<file path="config.mk">
export PLATFORM = asap7
export DESIGN_NAME = slow_fpu_sequencer_flat
export DESIGN_NICKNAME = d
export VERILOG_FILES = /design/src/rtl/slow_fpu_sequencer_if.sv /design/src/rtl/slow_fpu_sequencer.sv /design/src/flat_wrapper.sv
export SDC_FILE = /design/constraint.sdc
export NUM_CORES = 1
export LEC_CHECK = 0
export BUFFER_PORTS_ARGS = -buffer_cell BUFx2_ASAP7_75t_R
export CAP_MARGIN = 20
export CORE_ASPECT_RATIO = 1.75
export CORE_MARGIN = 1.2
export CORE_UTILIZATION = 41
export CORNER = BC
export CTS_CLUSTER_SIZE = 14
export DETAILED_ROUTE_END_ITERATION = 16
export PLACE_DENSITY_LB_ADDON = 0.1
export SLEW_MARGIN = 20
export SYNTH_ARGS = -nofsm -noshare
export SYNTH_HDL_FRONTEND = slang
export SYNTH_SLANG_ARGS = --single-unit
</file>
<file path="constraint.sdc">
# times in ps, capacitances in fF
create_clock -name clk -period 200 [get_ports clk]
set_clock_uncertainty 15 [all_clocks]
set_input_delay 10 -clock clk [delete_from_list [all_inputs] [get_ports clk]]
set_output_delay 10 -clock clk [all_outputs]
set_load 2 [all_outputs]
</file>
<file path="src/rtl/slow_fpu_sequencer_if.sv">
// Handshake bundle between exec stage, iterative FP core and the slow FPU sequencer.
// master = sequencer side, slave = exec stage / core side.
interface slow_fpu_sequencer_if;
    logic        slow_fpu_en_pulse;
    logic [2:0]  op_e;
    logic [31:0] src1_e;
    logic [31:0] src2_e;
    logic        stall_e;
    logic        core_start;
    logic [2:0]  core_op;
    logic [31:0] core_a;
    logic [31:0] core_b;
    logic        core_done;
    logic [31:0] core_result;
    logic        slow_fpu_valid;
    logic [31:0] slow_fpu_result;
    logic        busy;
    logic        fpu_err;

    modport master (
        input  slow_fpu_en_pulse, op_e, src1_e, src2_e, stall_e,
        input  core_done, core_result,
        output core_start, core_op, core_a, core_b,
        output slow_fpu_valid, slow_fpu_result, busy, fpu_err
    );

    modport slave (
        output slow_fpu_en_pulse, op_e, src1_e, src2_e, stall_e,
        output core_done, core_result,
        input  core_start, core_op, core_a, core_b,
        input  slow_fpu_valid, slow_fpu_result, busy, fpu_err
    );
endinterface

</file>
<file path="src/rtl/slow_fpu_sequencer.sv">
// Launches slow FP ops on an iterative core and holds the result for exec.
// Optional watchdog: define SLOW_FPU_TIMEOUT_EN.
module slow_fpu_sequencer (
    input logic                  clk,
    input logic                  rst_n,
    slow_fpu_sequencer_if.master bus
);
    typedef enum logic [1:0] {
        IDLE = 2'd0,
        BUSY = 2'd1,
        DONE = 2'd2
    } state_t;

    state_t state;

`ifdef SLOW_FPU_TIMEOUT_EN
    logic [5:0] wd_cnt;
    logic       err_q;

    assign bus.fpu_err = err_q;
`else
    assign bus.fpu_err = 1'b0;
`endif

    always_ff @(posedge clk) begin
        if (!rst_n) begin
            state               <= IDLE;
            bus.core_start      <= 1'b0;
            bus.core_op         <= 3'd0;
            bus.core_a          <= 32'd0;
            bus.core_b          <= 32'd0;
            bus.slow_fpu_valid  <= 1'b0;
            bus.slow_fpu_result <= 32'd0;
            bus.busy            <= 1'b0;
`ifdef SLOW_FPU_TIMEOUT_EN
            wd_cnt              <= 6'd0;
            err_q               <= 1'b0;
`endif
        end else begin
            bus.core_start <= 1'b0;
            case (state)
                IDLE: begin
                    if (bus.slow_fpu_en_pulse) begin
                        state          <= BUSY;
                        bus.core_start <= 1'b1;
                        bus.core_op    <= bus.op_e;
                        bus.core_a     <= bus.src1_e;
                        bus.core_b     <= bus.src2_e;
                        bus.busy       <= 1'b1;
`ifdef SLOW_FPU_TIMEOUT_EN
                        wd_cnt         <= 6'd0;
`endif
                    end
                end
                BUSY: begin
                    // core_start high marks the launch cycle; done there is stale
                    if (bus.core_done && !bus.core_start) begin
                        state               <= DONE;
                        bus.slow_fpu_valid  <= 1'b1;
                        bus.slow_fpu_result <= bus.core_result;
                    end
`ifdef SLOW_FPU_TIMEOUT_EN
                    else if (wd_cnt == 6'd63) begin
                        state               <= DONE;
                        bus.slow_fpu_valid  <= 1'b1;
                        bus.slow_fpu_result <= 32'h7FC0_0000;
                        err_q               <= 1'b1;
                    end else begin
                        wd_cnt <= wd_cnt + 6'd1;
                    end
`endif
                end
                DONE: begin
                    if (!bus.stall_e) begin
                        state              <= IDLE;
                        bus.slow_fpu_valid <= 1'b0;
                        bus.busy           <= 1'b0;
                    end
                end
                default: begin
                    state              <= IDLE;
                    bus.slow_fpu_valid <= 1'b0;
                    bus.busy           <= 1'b0;
                end
            endcase
        end
    end
endmodule

</file>
<file path="src/flat_wrapper.sv">
// flat-port wrapper written by rule: the top's interface ports become plain ports
module slow_fpu_sequencer_flat 
  (clk, rst_n, bus_slow_fpu_en_pulse, bus_op_e, bus_src1_e, bus_src2_e, bus_stall_e, bus_core_done, bus_core_result, bus_core_start, bus_core_op, bus_core_a, bus_core_b, bus_slow_fpu_valid, bus_slow_fpu_result, bus_busy, bus_fpu_err);
  slow_fpu_sequencer_if bus_i ();
  input logic clk;
  input logic rst_n;
  input wire logic [$bits(bus_i.slow_fpu_en_pulse)-1:0] bus_slow_fpu_en_pulse;
  input wire logic [$bits(bus_i.op_e)-1:0] bus_op_e;
  input wire logic [$bits(bus_i.src1_e)-1:0] bus_src1_e;
  input wire logic [$bits(bus_i.src2_e)-1:0] bus_src2_e;
  input wire logic [$bits(bus_i.stall_e)-1:0] bus_stall_e;
  input wire logic [$bits(bus_i.core_done)-1:0] bus_core_done;
  input wire logic [$bits(bus_i.core_result)-1:0] bus_core_result;
  output wire logic [$bits(bus_i.core_start)-1:0] bus_core_start;
  output wire logic [$bits(bus_i.core_op)-1:0] bus_core_op;
  output wire logic [$bits(bus_i.core_a)-1:0] bus_core_a;
  output wire logic [$bits(bus_i.core_b)-1:0] bus_core_b;
  output wire logic [$bits(bus_i.slow_fpu_valid)-1:0] bus_slow_fpu_valid;
  output wire logic [$bits(bus_i.slow_fpu_result)-1:0] bus_slow_fpu_result;
  output wire logic [$bits(bus_i.busy)-1:0] bus_busy;
  output wire logic [$bits(bus_i.fpu_err)-1:0] bus_fpu_err;
  assign bus_i.slow_fpu_en_pulse = bus_slow_fpu_en_pulse;
  assign bus_i.op_e = bus_op_e;
  assign bus_i.src1_e = bus_src1_e;
  assign bus_i.src2_e = bus_src2_e;
  assign bus_i.stall_e = bus_stall_e;
  assign bus_i.core_done = bus_core_done;
  assign bus_i.core_result = bus_core_result;
  assign bus_core_start = bus_i.core_start;
  assign bus_core_op = bus_i.core_op;
  assign bus_core_a = bus_i.core_a;
  assign bus_core_b = bus_i.core_b;
  assign bus_slow_fpu_valid = bus_i.slow_fpu_valid;
  assign bus_slow_fpu_result = bus_i.slow_fpu_result;
  assign bus_busy = bus_i.busy;
  assign bus_fpu_err = bus_i.fpu_err;
  slow_fpu_sequencer u_core (.clk(clk), .rst_n(rst_n), .bus(bus_i));
endmodule
</file>
After elaboration in Yosys (flattened, before gate mapping). Index checks and enable logic that the tools add are counted.

Bits in registers: 104. Input bits: 104. Output and inout port bits: 103.

Equality and inequality tests: 5. Mux-type cells: 10. Bitwise logic cells: 2. Reduce and logical (&&, ||, !) cells: 9.

Operators by type and width (count): AND reduction 3 bit (3); two-way mux 2 bit (3); one-hot mux 1 bit (3 select lines) (2); one-hot mux 2 bit (3 select lines) (1); AND reduction 2 bit (3); two-way mux 1 bit (4); != test 2 bit (second input constant) (2); == test 2 x 1 -> 1 bit (second input constant) (1); == test 2 bit (second input constant) (1); zero test 2 bit (1); != test 2 x 1 -> 1 bit (second input constant) (1); inverter 1 bit (2); logical AND 1 bit (1); zero test 1 bit (1).

Longest topological paths before layout. Gate-level depths: netlist (run 1).

Depth in word-level cells: 4. Mapped depth: 5. Depth with buffers taken out: 3.

Worst setup path after synthesis (run 1). Ideal clock, no wire load.

Path kind: register to register. Start point: register u_core.state[1]. End point: register, netlist name u_core.bus.core_a[10]. Library setup time: 15.2 ps. Arrival: 141.0 ps. Path slack: 28.8 ps. Cell stages (with the launch flop): 5. Path buffers: 2. Cells stage by stage: DFFHQNx1 -> AND3x4 -> BUFx3 -> BUFx3 -> OA211x2.

Cells in the longest elaborated chain, start to end: 2.

Ends and longest elaborated chain: from (decl) (line slow_fpu_sequencer.sv:14) `state_t state;`; from (signal assigned) (line slow_fpu_sequencer.sv:27) `state <= IDLE;`; from (signal assigned) (line slow_fpu_sequencer.sv:44) `state <= BUSY;`; from (signal assigned) (line slow_fpu_sequencer.sv:58) `state <= DONE;`; zero test 2 bit (line slow_fpu_sequencer.sv:41) `case (state)`; AND reduction 2 bit (no line).

Every way passes these cells. A chain may end at the register's enable or synchronous reset.

Worst setup path in the final report (run 1).
Start point: register u_core.state[1]. End point: register, netlist name u_core.bus.core_b[8].

Cells in the longest elaborated chain, start to end: 2.

Ends and longest elaborated chain (line): zero test 2 bit (slow_fpu_sequencer.sv:41); AND reduction 2 bit (no line).

Every way passes these cells.

==> results of run 1 <==
## per-stage QoR
step / area, um2 / power [mW] / std cells / util [%]
2_1_floorplan: 60.8 / 1.20 / 462 / -
6_report: 95.0 / 1.91 / 988 / 65.4
5_1_grt: 95.0 / 1.96 / 988 / 65.4
3_3_place_gp: 77.4 / 1.33 / 759 / 53.2
4_1_cts: 90.9 / 1.90 / 932 / 62.6
3_5_place_dp: 77.4 / 1.33 / 759 / 53.2
## routing by layer
layer	global-route usage [%]	vias to the layer above
M4	3.87	112
M1	-	2328
M7	0	-
M6	0	0
M2	16.5	2873
M3	19.6	346
M5	4.09	0
## cell usage after synthesis, types with 2 or more instances
| master | n |
|---|---|
| OA211x2 | 99 |
| OA21x2 | 2 |
| BUFx2 | 25 |
| OR4x1 | 32 |
| BUFx3 | 6 |
| BUFx4f | 4 |
| BUFx6f | 4 |
| AND2x2 | 2 |
| DFFHQNx1 | 104 |
| OR2x2 | 67 |
| AO21x1 | 3 |
| INVx1 | 103 |
| AND3x1 | 4 |
## power groups by stage
stage	Combinational [mW]	Clock, mW	Sequential, mW
final	0.499	0.521	0.893
after CTS	0.475	0.527	0.894
after global placement	0.404	0	0.924
after global routing	0.522	0.546	0.897
after detailed placement	0.406	0	0.924
after floorplan	0.274	0	0.922
## registers in the layout (all words and copies together) (netlist names)
register                    cells
u_core.bus.busy                 1
u_core.bus.slow_fpu_result     32
u_core.bus.slow_fpu_valid       1
u_core.bus.core_b              32
u_core.state                    2
u_core.bus.core_start           1
u_core.bus.core_op              3
u_core.bus.core_a              32
## how the worst min path moves through the flow
stage                                          end  slack [ps]                 from
detailed placement                 u_core.bus.busy          17          bus_stall_e
CTS                 u_core.bus.slow_fpu_result[13]         -20  bus_core_result[13]
global placement                   u_core.bus.busy          17          bus_stall_e
floorplan                          u_core.bus.busy           2          bus_stall_e
global route                 u_core.bus.core_b[12]         0.2       bus_src2_e[12]
finish                        u_core.bus.core_b[6]           2        bus_src2_e[6]
## critical path, stage by stage (launching register included)
cell      delay, ps
DFFHQNx1         62
AND3x4           42
BUFx6f           25
OA211x2          25
## logic make-up after synthesis
group           count (synthesis)  share of synthesized area [%]
buf+inv                       143                           13.1
simple gates                  109                           17.0
compound gates                105                           20.0
flops                         104                           49.9
other cells                     1                         0.0719
## final cells by class
| class | count | share of cell area, % |
|---|---|---|
| inverter | 104 | 4.80 |
| tap | 118 | 3.62 |
| tie | 1 | 0.0460 |
| clock buffer | 13 | 1.87 |
| multi-input combinational | 214 | 23.7 |
| clock inverter | 3 | 0.368 |
| timing repair buffer | 431 | 33.7 |
| sequential | 104 | 31.9 |
## repair_timing
| action | 4_1_cts | 5_1_grt |
|---|---|---|
| hold buffers | 157 | 56 |
| gates resized for setup | 0 | 0 |
| endpoints found under the hold margin | 104 | 29 |
==> run summary, run 1 <==
Sequential cells burn 46.7% of the power. The share of post-route cells with drive strength above 1 is 71.4%, and the setup slack of the worst register-to-register path is 10 ps. The run gives 150 um as the M4 layer wire length in the routed design. The run gives 0 as the number of max-cap violations. The mean area per synthesized cell works out to 0.132 um2. The cell count after synthesis came out at 462. Derived from the worst setup path, the maximum achievable clock frequency is 5250 MHz. The post-detailed-route wirelength per cell is 1.70 um, and the insertion delay to the later sink of the worst-skew pair is 49 ps.

The final layout contains 969 nets. The internal power of the cells totals 1.40 mW. TritonCTS built the clock tree. The depth of the worst register-to-register path was 3; the total via count after detailed routing was 5659.

The critical path ends at u_core.bus.core_b[8]. In this run the power spent charging and discharging nets is 517 uW. In the layout the commonest cells are 419 x BUFx2, 104 x DFFHQNx1, 103 x INVx1.

The worst register-to-register path ends at u_core.bus.core_b[8]. STA classifies the critical path endpoint as a flip-flop. For the pin with the worst max-slew slack, the measured transition is 64.8 ps. Counting the buffers created by CTS gives 9.

Cell type contributing the most total cell area after synthesis: DFFHQNx1. The area fraction of the dominant cell type after synthesis is 49.9%, and the worst hold-check slack is 2.09 ps. The run gives 786 as the number of fill cells. Using the TritonRoute via totals, the vias-per-cell ratio works out to 5.73.

The logs give 26.1% for the combinational share of power and 215 um2 for the die area. After detailed routing, the M3 layer carries 861 um of wire. Sum of negative setup slack: 0 ps.

The flow ran to the end, and the final reports show no timing, DRC or antenna violations. The min-delay analysis places its worst path in the category in2reg. The tools report the fraction of power consumed by the clock network as 27.2%.

The tools report the data arrival time at the worst-slack endpoint as 217 ps. Maximum number of pins on one net before global-route repair: 46. For this run, the leading register cell type out of synthesis is DFFHQNx1. The timing startpoint of the critical path is u_core.state[1]. In this run the remaining antenna-violating nets after routing total 0. Along the worst path, the maximum fanout reaches 27. The top layer used by detailed routing is M5. Compared with the post-synthesis result, the final layout area differs by 56.2%. The logs give 1 for the count of yosys warnings during synthesis and 104 for the sink count of the clock tree.

In the post-synthesis netlist, the biggest area contributors are DFFHQNx1 50%, OA211x2 19%, OR2x2 9.6%. The proportion of synthesized chip area in sequential cells was 49.9%; the number of buffers inserted to repair setup after CTS was 0. Once routing completed, OpenROAD measured the worst setup slack at 9.51 ps. Counting every net in the synthesized netlist gives 566.

The run gives 60.0 nW as the standby leakage power. Of the total power, the share spent switching nets is 27.0%. For the I/O pin count, the log shows 207. Number of distinct library cells after synthesis: 20. Maximum VDD drop: 0.00581 V. The most common library cell in the layout ignoring fill and taps was BUFx2. The footprint of the multi-input gates is 22.5 um2, and the post-detailed-placement half-perimeter wirelength is 1140 um. The sum of routed wire length over all layers is 1680 um, and the worst setup timing slack at the placement stage is 13.1 ps. For this run, asynchronously set or reset flops after synthesis account for 0%. Routability-driven placement finished with a final weighted congestion of 0.548. The run gives 5597 as the number of global-route vias before repair. The first global-routing pass estimated 2550 um of wire. The core area is 145 um2, and the clock transition at the register clock pins on the worst setup and hold paths after CTS is 27 ps. Global routing used 9.05% of the available tracks. Depth of the worst hold-timing path: 5. The number of antenna diodes in the final layout is 0.

Power spread over the standard cell area amounts to 20100 nW/um2. The worst setup path is launched from a flip-flop. During placement, the flow inserted port buffers numbering 205. The flip-flop and latch count after synthesis came out at 104.

After layout, the worst path uses 95.2% of the clock period. The tree is rooted in a BUFx4. The count of unresolved DRC violations after routing was 0. Setup violations remaining at the end of the flow were counted as 0. The shortest period the worst path allows came out at 190 ps. Data on the critical path is required at its endpoint by 227 ps.

The number of pins exceeding their max-slew limit in the final report came out at 0. In this run, the number of DRC markers left after iteration 0 of detailed routing was 96. The worst pin sits at a relative slew slack of 79.8%.

The horizontal extent of the die was 11.6 um. Setup repair after global routing left no endpoint under its margin. After detailed routing, the wire length on M2 is 564 um.

Registers take 30.3 um2. The die boundary height works out to 18.5 um. The floorplan has 59 rows.

The run gives 3 as the H-tree depth. Worst setup path category: reg2reg. The pre-antenna-repair detailed-routing pass consisted of 3 iterations. The final hold violation count is 0, and the remaining global-route overflow is 0. The tools report the worst reg2reg path startpoint as u_core.state[1].

The longest clock path from root to sink contains 2 buffers. Summing every instance area after synthesis gives 60.8 um2. The starting utilization of the core area was 41.8%.
Note: power is estimated with default switching activity, not from simulation.
==> run 2: changes to the inputs <==
BUFFER_PORTS_ARGS = unset   (was -buffer_cell BUFx2_ASAP7_75t_R)
DONT_BUFFER_PORTS = 1   (was unset)
SETUP_SLACK_MARGIN = 15.0   (was unset)
SLEW_MARGIN = unset   (was 20)
==> run summary, run 2 (synthesized netlist as in run 1, its figures left out) <==
The startpoint identified for the worst hold timing path is bus_core_result[3]. The global-route usage over all layers is 7.85% (-1.2 points), and the M4 layer wire length in the routed design is 189 um (+26%). The final hold violation count is 29 (+29). The logs give 0 ps (unchanged) for the sum of negative setup slack and 1600 um (-4.8%) for the sum of routed wire length over all layers. In the layout the commonest cells are 253 x BUFx2, 103 x INVx1, 102 x DFFHQNx1.

The core area was 145 um2 (unchanged); the post-detailed-route wirelength per cell was 1.96 um (+15%). Detailed-routing wirelength on M2: 495 um (-12%). The count of unresolved DRC violations after routing is 0 (unchanged), and the share of post-route cells with drive strength above 1 is 64.7% (-6.7 points). The portion of the clock cycle consumed by the worst path in the final layout was 90.5% (-4.8 points); the initial DRC count was 83 (-14%). STA classifies the critical path endpoint as a flip-flop. The tools report the timing startpoint of the critical path as u_core.state[0].

The worst register-to-register path begins at u_core.state[0]. The vias per cell works out to 6.16 (+7.6%). The checks that failed: negative hold slack. The tools report the worst setup timing slack at the placement stage as 18.9 ps (+5.75 ps).

TritonCTS built the clock tree. The run gives 226 ps (about the same) as the endpoint required time on the critical path. Power per cell area: 21400 nW/um2 (+6.4%). For the M4 capacity usage during global routing, the log shows 4.05% (+0.19 points).

The type of the tightest min-delay check is in2reg. Global-route wire length before repair: 2160 um (-15%). Floorplan row count: 59 (unchanged).

The total clock buffers created by CTS is 9 (unchanged), and the horizontal extent of the die is 11.6 um (unchanged). The number of buffers inserted to repair setup after CTS is 0 (unchanged), and the slew at the pin with the worst max-slew slack is 257 ps (+192 ps). The fraction of M2 tracks used by global routing came out at 14.4% (-2.1 points). The data arrival time at the worst-slack endpoint is 207 ps (-10 ps). The buffer depth of the longest clock path was 2 (unchanged); the peak fanout along the critical path was 45 (+67%). M3 wire length: 794 um (-7.8%).

The run gives 82.2 um2 (-14%) as the cell area after layout. Highest achievable clock rate: 5530 MHz (+5.3%). The die boundary height was 18.5 um (unchanged); the total via count after detailed routing was 5041 (-11%). The logs give 799 (-18%) for the net total in the final layout and 19.6% (-60 points) for the max-slew headroom at the worst pin. The number of pins exceeding their max-slew limit in the final report was 0 (unchanged). The total instance count after detailed placement is 550 (-28%), and the maximum number of pins on one net before global-route repair is 108 (+130%). The tools report the area after detailed placement as 62.0 um2 (-20%). The insertion delay to the later sink of the worst-skew pair is 50 ps (about the same), and the number of inserted diodes is 0 (unchanged). Setup repair after global routing left no endpoint under its margin.

The tools report the final setup violation count as 0 (unchanged). The number of nets with antenna violations after detailed routing came out at 0 (unchanged). The starting utilization of the core area is 41.8% (unchanged), and the shortest period the worst path allows is 181 ps (-9.54 ps).

For the sink count of the clock tree, the log shows 104 (unchanged). The port buffer count is 0 (-100%). The most utilized layer in the global route result is M3. The run finished, with violations left. The standby leakage power was 51.2 nW (-15%); the layout overhead on the synthesized area was 35.1%. The final worst setup slack was 19.1 ps (+9.54 ps); the post-detailed-placement half-perimeter wirelength was 1010 um (-11%). For the number of iterations in the first detailed-routing pass, the log shows 4 (+1). The largest registers in the layout are u_core.bus.core_a (32), u_core.bus.core_b (32), u_core.bus.slow_fpu_result (32).

The global-route M3 utilization was 16.0% (-3.6 points); the clock transition at the register clock pins on the worst setup and hold paths after CTS was 24 ps (-3 ps). The number of fill cells is 707 (-10%). The count of non-filler cells in the finished layout came out at 818 (-17%). The I/O pin count was 207 (unchanged). The remaining global-route overflow was 0 (unchanged). The final RePlAce weighted congestion was 0.548 (about the same); the number of global-route vias before repair was 4270 (-24%). Number of max-cap violations: 0 (unchanged).

The depth of the worst register-to-register path is 4 (+1), and the die area is 215 um2 (unchanged). The maximum VDD drop came out at 0.00584 V (+0.49%). Most common library cell in the layout ignoring fill and taps: BUFx2. The tools report the cell at the root of the clock tree as BUFx4. The worst setup path is launched from a flip-flop. Worst setup path category: reg2reg. The run gives 3 (unchanged) as the H-tree depth. The depth of the worst hold-timing path is 3 (-2). Worst hold-check slack: -20.2 ps (-22.3 ps).
==> run 2: cell types whose count changed in the layout (fill, tap and decap cells not counted), sizes merged <==
cell,change
BUF,-171
INV,+1
==> run 2: path summary, 6_finish.rpt <==
| kind | end | slack, ps |
|---|---|---|
| max | u_core.bus.core_b[14] | 19 |
| min | u_core.bus.slow_fpu_result[3] | -20 |
| max reg2reg | u_core.bus.core_b[14] | 19 |
| min reg2reg | u_core.bus.slow_fpu_result[10] | 43 |
==> run 2: report_power, final <==
part	internal, mW	switching [mW]	leakage [nW]
combinational	0.213	0.193	32.9
clock	0.179	0.281	1.40
sequential	0.872	0.0220	16.9
==> run 2: area by class of cell <==
cell class / instances / area, um2 / area share (%)
inverters: 104 / 4.56 / 5.55
multi-input cells: 214 / 22.5 / 27.4
repair buffers: 261 / 19.5 / 23.7
well taps: 118 / 3.44 / 4.19
clock inverters: 4 / 0.437 / 0.532
tie cells: 1 / 0.0437 / 0.0532
clock buffers: 12 / 1.34 / 1.63
flip-flops and latches: 104 / 30.4 / 36.9
==> run 2: repair_timing <==
action | CTS | global route
gates resized for setup | 0 | 2
hold buffers | 114 | 138
endpoints found under the hold margin | 104 | 99
setup endpoints to repair | 0 | 46
==> run 2: critical path, stage by stage (launching register included) <==
cell      delay [ps]
DFFHQNx2          57
NAND3x2           19
BUFx6f            23
OR2x2             23
OA211x2           20
==> run 2: per-layer routing <==
metal | vias to the layer above | share of wire (%)
M3 | 386 | 50
M4 | 117 | 12
M5 | 2 | 7.4
M7 | - | 0.12
M1 | 1988 | -
M2 | 2546 | 31
M6 | 2 | 0
==> run 2: metrics by stage <==
stage,utilization (%),power (mW)
2_1_floorplan,-,1.20
3_3_place_gp,42.7,1.20
3_5_place_dp,42.7,1.20
4_1_cts,49.6,1.71
5_1_grt,56.5,1.81
6_report,56.5,1.76
==> run 3: changes to the inputs <==
CAP_MARGIN = unset   (was 20)
CORE_UTILIZATION = 62   (was 41)
==> run summary, run 3 (synthesized netlist as in run 1, its figures left out) <==
The run finished, with violations left. The final reports fail on negative hold slack. The type of the tightest min-delay check is in2reg. The clock transition at the register clock pins on the worst setup and hold paths after CTS is 21 ps (-2 ps), and the data arrival time at the worst-slack endpoint is 206 ps (about the same). The logs give 2160 um (-0.19%) for the global-route wire length before repair and 0 ps (unchanged) for the sum of negative setup slack. STA classifies the critical path startpoint as a flip-flop. The number of nets with antenna violations after detailed routing is 0 (unchanged), and the peak fanout along the critical path is 18 (-60%).

Number of pins exceeding their max-slew limit in the final report: 0 (unchanged). The global-route usage over all layers was 11.0% (+3.1 points). Setup repair after global routing left no endpoint under its margin. The total instance count after detailed placement is 530 (-3.6%).

The count of unresolved DRC violations after routing is 0 (unchanged). The number of iterations in the first detailed-routing pass was 3 (-1); the total clock buffers created by CTS was 9 (unchanged). The portion of the clock cycle consumed by the worst path in the final layout was 90.4% (about the same); the highest achievable clock rate was 5530 MHz (about the same). TritonCTS built the clock tree.

The tree is rooted in a BUFx4. STA classifies the critical path endpoint as a flip-flop. The final RePlAce weighted congestion was 0.563 (+2.7%).

The number of max-cap violations came out at 0 (unchanged). The shortest period the worst path allows is 181 ps (-0.0512 ps). Leaving out fill and tap cells, the most frequent cell in the layout is BUFx2. The tools report the I/O pin count as 207 (unchanged). The tools report the detailed-routing wirelength on M2 as 480 um (-3.0%). The top cell types in the final layout, fill and taps aside, are 243 x BUFx2, 103 x INVx1, 102 x DFFHQNx1. Initial DRC count: 150 (+81%). For the number of inserted diodes, the log shows 0 (unchanged). The tools report the H-tree depth as 3 (unchanged). The worst setup path is of the reg2reg kind.

The run gives 793 (-0.75%) as the net total in the final layout. The tools report the post-route total power as 1.71 mW (-2.7%). The tools report the final setup violation count as 0 (unchanged).

The port buffer count is 0 (unchanged), and the insertion delay to the later sink of the worst-skew pair is 48 ps (about the same). The floorplan row count was 47 (-20%); the vias per cell was 6.72 (+9.0%). From synthesis to final layout, the design area changed by 32.6%. In the final layout, the registers with the most flip-flops are u_core.bus.core_a (32), u_core.bus.core_b (32), u_core.bus.slow_fpu_result (32). The endpoint required time on the critical path was 225 ps (about the same); the power per cell area was 21200 nW/um2 (-0.87%). The number of global-route vias before repair is 4302 (+0.75%).

The logs give 1710 um (+7.0%) for the sum of routed wire length over all layers and 17.6% (-2.0 points) for the max-slew headroom at the worst pin. For the die area, the log shows 153 um2 (-29%). For the core area, the log shows 93.9 um2 (-35%). The logs give 42 (+45%) for the final hold violation count and 64.8% (+23 points) for the starting utilization of the core area.

The sink count of the clock tree came out at 104 (unchanged). The count of non-filler cells in the finished layout is 786 (-3.9%). The horizontal extent of the die is 9.89 um (-15%). The remaining global-route overflow is 0 (unchanged), and the worst hold-check slack is -19.0 ps (+1.20 ps). The post-detailed-placement half-perimeter wirelength is 960 um (-5.3%).

For the area after detailed placement, the log shows 61.5 um2 (-0.75%). The maximum VDD drop was 0.00567 V (-2.9%); the maximum number of pins on one net before global-route repair was 108 (unchanged). The buffer depth of the longest clock path is 2 (unchanged), and the post-detailed-route wirelength per cell is 2.18 um (+11%). For the cell area after layout, the log shows 80.7 um2 (-1.9%).

The share of post-route cells with drive strength above 1 came out at 64.3% (-0.41 points). The die boundary height was 15.5 um (-16%). The standby leakage power was 51.2 nW (about the same). The M4 layer wire length in the routed design is 261 um (+38%), and the slew at the pin with the worst max-slew slack is 264 ps (+6.55 ps). The total via count after detailed routing is 5281 (+4.8%). The logs give 0 (unchanged) for the number of buffers inserted to repair setup after CTS and 864 um (+8.8%) for the M3 wire length.
## run 3: changes by cell type in the layout (fill, tap and decap cells not counted), sizes merged
cell	before	now
BUF	273	266
INV	108	107
## run 3: per-stage QoR
| step | setup WS, ps | util [%] |
|---|---|---|
| final | 19.1 | 85.9 |
| after global placement | 17.8 | 65.6 |
| after floorplan | 28.8 | - |
| after CTS | 17.7 | 75.6 |
| after detailed placement | 13.4 | 65.6 |
| after global routing | 14.2 | 85.9 |
## run 3: report_power, final
group / total [mW] / internal, mW / leakage, nW / switching, mW
clock network: 0.408 / 0.156 / 1.10 / 0.251
registers: 0.896 / 0.872 / 16.9 / 0.0240
logic: 0.409 / 0.211 / 33.2 / 0.197
total: 1.71 / 1.24 / 51.2 / 0.473
## run 3: worst paths after layout
| check | startpoint | end | slack, ps | cells past startpoint |
|---|---|---|---|---|
| hold reg to reg | u_core.bus.slow_fpu_result[17] | u_core.bus.slow_fpu_result[17] | 43 | 2 |
| hold / removal | bus_src1_e[4] | u_core.bus.core_a[4] | -19 | 3 |
| setup reg to reg | u_core.state[0] | u_core.bus.core_b[12] | 19 | 5 |
| setup / recovery | u_core.state[0] | u_core.bus.core_b[12] | 19 | 5 |
## run 3: area by class of cell
| class | count | area (um2) |
|---|---|---|
| sequential | 104 | 30.4 |
| multi-input combinational | 214 | 22.5 |
| timing repair buffer | 255 | 19.0 |
| fill | 317 | 13.2 |
| inverter | 104 | 4.56 |
| tap | 94 | 2.74 |
| clock buffer | 11 | 1.22 |
| clock inverter | 3 | 0.219 |
| tie | 1 | 0.0437 |
## run 3: what timing repair did
action                                 CTS  global route
setup endpoints to repair                0            41
hold buffers                           110           132
resized for setup                        0             2
endpoints found under the hold margin  104           103
## run 3: per-layer routing
layer  vias to the layer above  share of wire [%]  global-route usage (%)
M2                        2657                 28                    20.8
M1                        1974                  -                       -
M5                           0                6.2                    5.45
M6                           0                  0                       0
M4                         123                 15                    7.00
M3                         527                 50                    20.9
M7                           -                  0                       0
## run 3: worst max-delay path, cell delays in order, from the launching register on
cell      delay (ps)
DFFHQNx2          58
NAND3x2           19
BUFx3             26
OR2x2             19
BUFx2             12
OA211x2           19
